===== config.mk =====
export PLATFORM = asap7
export DESIGN_NAME = spot_frame_writer_flat
export DESIGN_NICKNAME = d
export VERILOG_FILES = /design/src/rtl/spot_frame_writer_if.sv /design/src/rtl/spot_frame_writer.sv /design/src/flat_wrapper.sv
export SDC_FILE = /design/constraint.sdc
export NUM_CORES = 1
export LEC_CHECK = 0
export ABC_AREA = 1
export BUFFER_PORTS_ARGS = -buffer_cell BUFx2_ASAP7_75t_R
export CAP_MARGIN = 20
export CORE_MARGIN = 3
export CORE_UTILIZATION = 59
export CORNER = WC
export CTS_CLUSTER_DIAMETER = 20
export CTS_CLUSTER_SIZE = 16
export DETAILED_ROUTE_END_ITERATION = 6
export PLACE_DENSITY_LB_ADDON = 0.08
export RECOVER_POWER = 100
export SLEW_MARGIN = 20
export SYNTH_ARGS = -nofsm -noshare
export SYNTH_HDL_FRONTEND = slang
export SYNTH_SLANG_ARGS = --single-unit

===== constraint.sdc =====
# times in ps, capacitances in fF
create_clock -name clk_in -period 737 [get_ports clk_in]
set_clock_uncertainty 20 [all_clocks]
set_input_delay 110.55 -clock clk_in [delete_from_list [all_inputs] [get_ports clk_in]]
set_output_delay 110.55 -clock clk_in [all_outputs]
set_load 1 [all_outputs]

===== src/rtl/spot_frame_writer_if.sv =====
// ---------------------------------------------------------------------------
// spot_frame_writer_if
//
// Bundles the camera pixel stream and the spot finder RAM write port used by
// spot_frame_writer.
//
// Handshake semantics: the pixel stream has a valid and no ready. Every cycle
// with pix_valid=1 hands one pixel to the writer, and the writer always takes
// it. frame_start, line_end and frame_end are single-cycle strobes. mem_we is
// a single-cycle write strobe qualifying mem_address/mem_data, and the RAM
// must take every write because it cannot stall the writer.
//
// Signals:
//   pix_data    [7:0]   pixel value
//   pix_valid           pix_data valid this cycle
//   frame_start         first cycle of a frame (may carry pixel 0)
//   line_end            last cycle of a line (may carry the last pixel)
//   frame_end           end of frame (same cycle as or after last line_end)
//   mem_we              RAM write enable
//   mem_address [13:0]  RAM word address
//   mem_data    [255:0] packed kernel word, pixel 0 in bits [7:0]
//
// Modports:
//   slave  - the frame writer (consumes pixels, drives the RAM port)
//   master - the camera/RAM side (drives pixels, observes the RAM port)
// ---------------------------------------------------------------------------
interface spot_frame_writer_if;
    logic [7:0]   pix_data;
    logic         pix_valid;
    logic         frame_start;
    logic         line_end;
    logic         frame_end;
    logic         mem_we;
    logic [13:0]  mem_address;
    logic [255:0] mem_data;

    modport slave (
        input  pix_data, pix_valid, frame_start, line_end, frame_end,
        output mem_we, mem_address, mem_data
    );

    modport master (
        output pix_data, pix_valid, frame_start, line_end, frame_end,
        input  mem_we, mem_address, mem_data
    );
endinterface


===== src/rtl/spot_frame_writer.sv =====
// ---------------------------------------------------------------------------
// spot_frame_writer
//
// Packs the camera pixel stream into 256-bit kernel words (32 pixels, pixel 0
// in the low byte) and writes them to the spot finder block RAM. It also
// measures the frame geometry and pulses frame_done when a complete frame
// is in RAM.
//
// Parameters:
//   MAX_WORDS      RAM depth in 256-bit words. Writes beyond the last word
//                  are dropped and flagged with overflow.
//
// Optional feature macro:
//   SPOT_WRITER_MAXPIX_EN  when defined, max_pixel reports the brightest
//                          pixel of the last completed frame. Otherwise
//                          max_pixel is constant 0.
//
// Ports:
//   clk_in         clock, all logic on the rising edge
//   reset          synchronous, active-high
//   bus            spot_frame_writer_if.slave (pixel stream in, RAM port out)
//   cam_kernels_x  kernels per line of the last completed frame
//   cam_lines_y    lines of the last completed frame
//   frame_done     one-cycle pulse, frame written and geometry valid
//   busy           high while capturing or flushing
//   overflow       sticky, a word was dropped because RAM was full
//   line_err       sticky, a line's kernel count differed from line 0's
//   max_pixel      brightest pixel of the last frame (see macro above)
//   fsm_state      current FSM state (0 idle, 1 capture, 2 flush, 3 done)
// ---------------------------------------------------------------------------
module spot_frame_writer #(
    parameter int MAX_WORDS = 16384
) (
    input  logic               clk_in,
    input  logic               reset,
    spot_frame_writer_if.slave bus,
    output logic [15:0]        cam_kernels_x,
    output logic [15:0]        cam_lines_y,
    output logic               frame_done,
    output logic               busy,
    output logic               overflow,
    output logic               line_err,
    output logic [7:0]         max_pixel,
    output logic [1:0]         fsm_state
);
    localparam logic [1:0] ST_IDLE    = 2'd0;
    localparam logic [1:0] ST_CAPTURE = 2'd1;
    localparam logic [1:0] ST_FLUSH   = 2'd2;
    localparam logic [1:0] ST_DONE    = 2'd3;

    // One wider than the RAM address so that "RAM full" is representable.
    localparam logic [14:0] MAX_ADDR = 15'(MAX_WORDS);

    logic [1:0]   state;
    logic [14:0]  word_addr;
    logic [4:0]   pix_idx;
    logic [255:0] shift_word;
    logic         line_pix_seen;
    logic [15:0]  kern_cnt;
    logic [15:0]  line_cnt;
    logic [15:0]  ref_kernels;

    logic         mem_we_q;
    logic [13:0]  mem_address_q;
    logic [255:0] mem_data_q;

    function automatic logic [15:0] sat_inc(input logic [15:0] v);
        return (v == 16'hFFFF) ? v : v + 16'd1;
    endfunction

    logic         capture_run;
    logic         active;
    logic         accept;
    logic         full_word;
    logic         line_close;
    logic         do_write;
    logic         do_line;
    logic [4:0]   idx_next;
    logic [255:0] word_next;
    logic [15:0]  line_kernels;

    always_comb begin
        // A frame_start during capture restarts the frame, so the normal
        // datapath is suppressed for that cycle.
        capture_run = (state == ST_CAPTURE) && !bus.frame_start;
        active      = capture_run || (state == ST_FLUSH);
        accept      = capture_run && bus.pix_valid;

        word_next = shift_word;
        if (accept) begin
            word_next[{pix_idx, 3'b000} +: 8] = bus.pix_data;
        end
        idx_next  = accept ? pix_idx + 5'd1 : pix_idx;
        full_word = accept && (pix_idx == 5'd31);

        // FLUSH behaves like an implicit line_end for a dangling line.
        line_close   = (capture_run && bus.line_end) || (state == ST_FLUSH);
        // idx_next wraps to 0 on a full word, so a coincident line_end does
        // not add a second write.
        do_write     = full_word || (line_close && (idx_next != 5'd0));
        do_line      = line_close && (line_pix_seen || accept);
        line_kernels = do_write ? sat_inc(kern_cnt) : kern_cnt;
    end

    always_ff @(posedge clk_in) begin
        if (reset) begin
            state         <= ST_IDLE;
            word_addr     <= '0;
            pix_idx       <= '0;
            shift_word    <= '0;
            line_pix_seen <= 1'b0;
            kern_cnt      <= '0;
            line_cnt      <= '0;
            ref_kernels   <= '0;
            mem_we_q      <= 1'b0;
            mem_address_q <= '0;
            mem_data_q    <= '0;
            cam_kernels_x <= '0;
            cam_lines_y   <= '0;
            frame_done    <= 1'b0;
            overflow      <= 1'b0;
            line_err      <= 1'b0;
        end else begin
            mem_we_q   <= 1'b0;
            frame_done <= 1'b0;

            if (active) begin
                shift_word <= word_next;
                pix_idx    <= idx_next;
                if (accept) begin
                    line_pix_seen <= 1'b1;
                end
                if (do_write) begin
                    // Clearing after each write keeps unused bytes of a
                    // partial word at zero.
                    shift_word <= '0;
                    pix_idx    <= '0;
                    kern_cnt   <= sat_inc(kern_cnt);
                    if (word_addr == MAX_ADDR) begin
                        overflow <= 1'b1;
                    end else begin
                        mem_we_q      <= 1'b1;
                        mem_address_q <= word_addr[13:0];
                        mem_data_q    <= word_next;
                        word_addr     <= word_addr + 15'd1;
                    end
                end
                if (line_close) begin
                    line_pix_seen <= 1'b0;
                end
                if (do_line) begin
                    kern_cnt <= '0;
                    line_cnt <= sat_inc(line_cnt);
                    if (line_cnt == 16'd0) begin
                        ref_kernels <= line_kernels;
                    end else if (line_kernels != ref_kernels) begin
                        line_err <= 1'b1;
                    end
                end
            end

            case (state)
                ST_IDLE, ST_CAPTURE: begin
                    if (bus.frame_start) begin
                        state         <= ST_CAPTURE;
                        word_addr     <= '0;
                        kern_cnt      <= '0;
                        line_cnt      <= '0;
                        ref_kernels   <= '0;
                        overflow      <= 1'b0;
                        line_err      <= 1'b0;
                        shift_word    <= '0;
                        pix_idx       <= bus.pix_valid ? 5'd1 : 5'd0;
                        line_pix_seen <= bus.pix_valid;
                        if (bus.pix_valid) begin
                            shift_word[7:0] <= bus.pix_data;
                        end
                    end else if ((state == ST_CAPTURE) && bus.frame_end) begin
                        state <= ST_FLUSH;
                    end
                end
                ST_FLUSH: begin
                    state <= ST_DONE;
                end
                ST_DONE: begin
                    cam_kernels_x <= ref_kernels;
                    cam_lines_y   <= line_cnt;
                    frame_done    <= 1'b1;
                    state         <= ST_IDLE;
                end
                default: begin
                    state <= ST_IDLE;
                end
            endcase
        end
    end

`ifdef SPOT_WRITER_MAXPIX_EN
    logic [7:0] frame_max;

    always_ff @(posedge clk_in) begin
        if (reset) begin
            frame_max <= '0;
            max_pixel <= '0;
        end else begin
            if (((state == ST_IDLE) || (state == ST_CAPTURE)) && bus.frame_start) begin
                frame_max <= bus.pix_valid ? bus.pix_data : 8'd0;
            end else if (accept && (bus.pix_data > frame_max)) begin
                frame_max <= bus.pix_data;
            end
            if (state == ST_DONE) begin
                max_pixel <= frame_max;
            end
        end
    end
`else
    assign max_pixel = 8'd0;
`endif

    assign bus.mem_we      = mem_we_q;
    assign bus.mem_address = mem_address_q;
    assign bus.mem_data    = mem_data_q;
    assign busy            = (state == ST_CAPTURE) || (state == ST_FLUSH);
    assign fsm_state       = state;

endmodule


===== src/flat_wrapper.sv =====
// flat-port wrapper written by rule: the top's interface ports become plain ports
module spot_frame_writer_flat 
#(
    parameter int MAX_WORDS = 16384
)
  (clk_in, reset, cam_kernels_x, cam_lines_y, frame_done, busy, overflow, line_err, max_pixel, fsm_state, bus_pix_data, bus_pix_valid, bus_frame_start, bus_line_end, bus_frame_end, bus_mem_we, bus_mem_address, bus_mem_data);
  spot_frame_writer_if bus_i ();
  input  logic clk_in;
  input  logic reset;
  output logic [15:0] cam_kernels_x;
  output logic [15:0] cam_lines_y;
  output logic frame_done;
  output logic busy;
  output logic overflow;
  output logic line_err;
  output logic [7:0] max_pixel;
  output logic [1:0] fsm_state;
  input wire logic [$bits(bus_i.pix_data)-1:0] bus_pix_data;
  input wire logic [$bits(bus_i.pix_valid)-1:0] bus_pix_valid;
  input wire logic [$bits(bus_i.frame_start)-1:0] bus_frame_start;
  input wire logic [$bits(bus_i.line_end)-1:0] bus_line_end;
  input wire logic [$bits(bus_i.frame_end)-1:0] bus_frame_end;
  output wire logic [$bits(bus_i.mem_we)-1:0] bus_mem_we;
  output wire logic [$bits(bus_i.mem_address)-1:0] bus_mem_address;
  output wire logic [$bits(bus_i.mem_data)-1:0] bus_mem_data;
  assign bus_i.pix_data = bus_pix_data;
  assign bus_i.pix_valid = bus_pix_valid;
  assign bus_i.frame_start = bus_frame_start;
  assign bus_i.line_end = bus_line_end;
  assign bus_i.frame_end = bus_frame_end;
  assign bus_mem_we = bus_i.mem_we;
  assign bus_mem_address = bus_i.mem_address;
  assign bus_mem_data = bus_i.mem_data;
  spot_frame_writer #(.MAX_WORDS(MAX_WORDS)) u_core (.clk_in(clk_in), .reset(reset), .bus(bus_i), .cam_kernels_x(cam_kernels_x), .cam_lines_y(cam_lines_y), .frame_done(frame_done), .busy(busy), .overflow(overflow), .line_err(line_err), .max_pixel(max_pixel), .fsm_state(fsm_state));
endmodule

==> qor.yml <==
crit_start: "u_core.pix_idx[1]"
path_max_fanout: 33
path_class: "reg -> reg"
finalMaxSlewViolations: 49
fin_nets: 3348
synth_comb_area_leader: "compound AO/OA/AOI/OAI gates"
std_cell_rows: 95
vias_per_cell: 7.45
crit_slowest_cell: "DFFHQNx1"
cts_resized: 0
start_util_pct: 59.8
die_area_sq_mm: 0.00102
cts_setup_buffers: 0
hold_start: "bus_frame_end"
die_h_microns: 32.0
grt_pass1_wl_microns: 13900
synth.avg_cell_area_sq_um: 0.128
swShare_pct: 23.1
dp_slack_ps: 52.0
power.leakage_nw: 6140
drt_wl_total_microns: 9390
final-hold-violation-count: 0
violations: "slew limit"
fillers: 3551
cp-start-kind: "flip-flop"
stdcell_area_sq_um: 432
cts_buffers: 45
synth_cell_types: 37
yosys_most_used_dff: "DFFHQNx1"
max_freq_ghz: 1.40
placed_area_sq_um: 418
die_w_microns: 32.0
port-buffer-count: 322
synthAdderAreaFrac_pct: 0
syn_area_sq_um: 398
diodes: 0
syn_inst: 3116
worstSetupEndpointType: "flip-flop"
io_pins: 331
first_global_vias: 23800
clkLatencyLatePin_ps: 141
yosys_warnings: 1
vias: 26600
cts_tree: "built"
relSlewSlack_pct: -77.6
ys_seq_area_share_pct: 46.4
final.setup.worst_slack_ps: 23.9
multi_input_area_sq_um: 175
worstReg2RegStart: "u_core.pix_idx[1]"
hold_class: "in -> reg"
drc_errors: 0
internal_power_mw: 1.21
finalSetupViolCount: 0
setup_tns_ps: 0
seq_area_sq_um: 185
crit_family: "simple AND/OR/NAND/NOR gates"
ctsHoldBuffers: 0
comb_power_share_pct: 9.2
power_frac_seq_pct: 53.4
worst-path-stages: 10
power.share.clock_pct: 37.4
powerDensity_mw_per_mm2: 3670
synth-xor-area-share_pct: 0.322
place_congestion: 0.584
syn_to_final_growth_pct: 8.51
post-route-util_pct: 64.9
irDropWorstVdd_mv: 2.04
drive_gt1_share_pct: 29.9
htree_levels: 2
worst_slew_pin_slew_ps: 568
maxCapViolCount: 0
coreArea_sq_um: 665
wl_per_cell_microns: 2.63
switchingPower_uw: 366
cts_sinks: 633
async_flop_share_pct: 0
grt_usage_pct: 10.5
clockBufferDepth: 3
rsz0062_at_grt: "no"
synth_simple_gate_area_share_pct: 19.3
grt_overflow_total: 0
hold_depth: 3
crit_arrival_ps: 810
root_buffer: "BUFx8"
holdWs_ps: 14.3
dpl.hpwl_microns: 6790
grt_max_degree: 121
post-route-period-util_pct: 96.8
initialDrtViolationCount: 453
clk_pin_slew_worst_paths_ps: 21
ant_nets: 0
critPathBufInv: 3
required_ps: 834
reg2regPathDepth: 10
slowest_delay_ps: 105
drtPass1Iterations: 4
outcome: "finished with violations"
synth_compound_area_share_pct: 24.6
period_minus_slack_ps: 713
ys_ff_latch: 633
path_cells: "NAND2x2 -> NOR2x2 -> NAND3x2 -> NOR2x2 -> AOI21x1 -> BUFx2 -> NOR2x1 -> INVx6 -> BUFx3 -> NOR2x1"
## cell type report
cell class                 instances  share of cell area (%)
inverter                         446                    4.60
multi-input combinational       1811                    40.6
clock buffer                      46                    3.25
tap                              238                    1.61
timing repair buffer             389                    6.96
clock inverter                     2                   0.115
tie                                8                  0.0810
sequential                       633                    42.8
## state kept, by name, summed over array words and instances, names as in the netlist, 2 cells and up
signal                  flops
u_core.pix_idx              5
u_core.shift_word         256
u_core.cam_lines_y         16
u_core.fsm_state            2
u_core.ref_kernels         16
u_core.bus.mem_address     14
u_core.bus.mem_data       256
u_core.line_cnt            16
u_core.cam_kernels_x       16
u_core.word_addr           15
u_core.kern_cnt            16
## power by group through the flow
stage	logic [mW]	clock network, mW	registers, mW
CTS	0.146	0.595	0.847
finish	0.146	0.593	0.847
floorplan	0.110	0	0.870
global route	0.154	0.618	0.846
global placement	0.145	0	0.871
detailed placement	0.145	0	0.872
## logic make-up (layout without fill, tap and decap cells)
group | after synthesis | count (layout)
XOR/XNOR | 8 | 8
AND/OR/NAND/NOR | 839 | 839
buffers and inverters | 671 | 883
flip-flops | 633 | 633
other | 1 | 8
AO/OA/AOI/OAI | 964 | 964
## cell usage in the layout (no fill, tap or decap), types with 2 or more instances in the layout
master / n
BUFx3: 12
AND2x2: 192
DFFHQNx1: 633
OR2x2: 2
INVx6: 2
BUFx8: 5
AO21x1: 373
OA22x2: 7
BUFx2: 363
AND4x1: 7
AOI21x1: 174
OA21x2: 310
NOR2x1: 392
AO22x1: 33
BUFx6f: 9
TIELOx1: 8
BUFx16f: 41
INVx1: 440
NAND2x1: 138
BUFx24: 2
AND5x1: 5
OA211x2: 17
AO32x1: 8
AOI211x1: 5
OR3x1: 9
NAND3x1: 12
NAND3x2: 2
AND3x1: 62
NOR2x2: 6
NAND2x2: 6
NOR3x1: 2
BUFx5: 2
XOR2x2: 7
INVx4: 2
OAI21x1: 37
## worst min-delay path, delay by kind of cell
kind,cells,cell delay [ps]
and+or+nand+nor,1,17
buffers and inverters,1,28
AOI/OAI and AO/OA,1,35
## layer usage
| layer | share of wire [%] | wire length (microns) | GRT usage [%] | up-vias |
|---|---|---|---|---|
| M1 | - | - | - | 10300 |
| M2 | 38 | 3540 | 23.7 | 14500 |
| M3 | 46 | 4350 | 20.8 | 1538 |
| M4 | 12 | 1160 | 4.45 | 283 |
| M5 | 3.6 | 339 | 2.37 | 2 |
| M6 | 0 | 0 | 0 | 0 |
| M7 | 0 | 0 | 0 | - |
## through the flow
step	total power, mW	cells
after floorplan	0.979	3123
after global placement	1.02	3521
after detailed placement	1.02	3521
after CTS	1.59	3569
after global routing	1.62	3573
final	1.59	3573
## cell usage after synthesis (11+ instances only)
master / count / area [sq um]
BUFx3: 27 / 2.36
NAND2x1: 134 / 11.7
OA21x2: 310 / 31.6
AND2x2: 192 / 16.8
OAI21x1: 37 / 4.32
DFFHQNx1: 633 / 185
NOR2x1: 387 / 33.9
AO21x1: 373 / 32.6
INVx1: 440 / 19.2
NOR2x2: 11 / 1.60
OA211x2: 17 / 1.98
NAND3x1: 12 / 1.92
BUFx6f: 11 / 1.60
AND3x1: 62 / 5.42
AOI21x1: 174 / 20.3
AO22x1: 33 / 4.33
BUFx2: 187 / 13.6
## path summary, 6_finish.rpt
path,endpoint,slack [ps]
max reg2reg,u_core.shift_word[86],24
min reg2reg,u_core.bus.mem_data[120],57
min,u_core.fsm_state[0],14
max,u_core.shift_word[86],24
(Power assumes the default switching activity.)
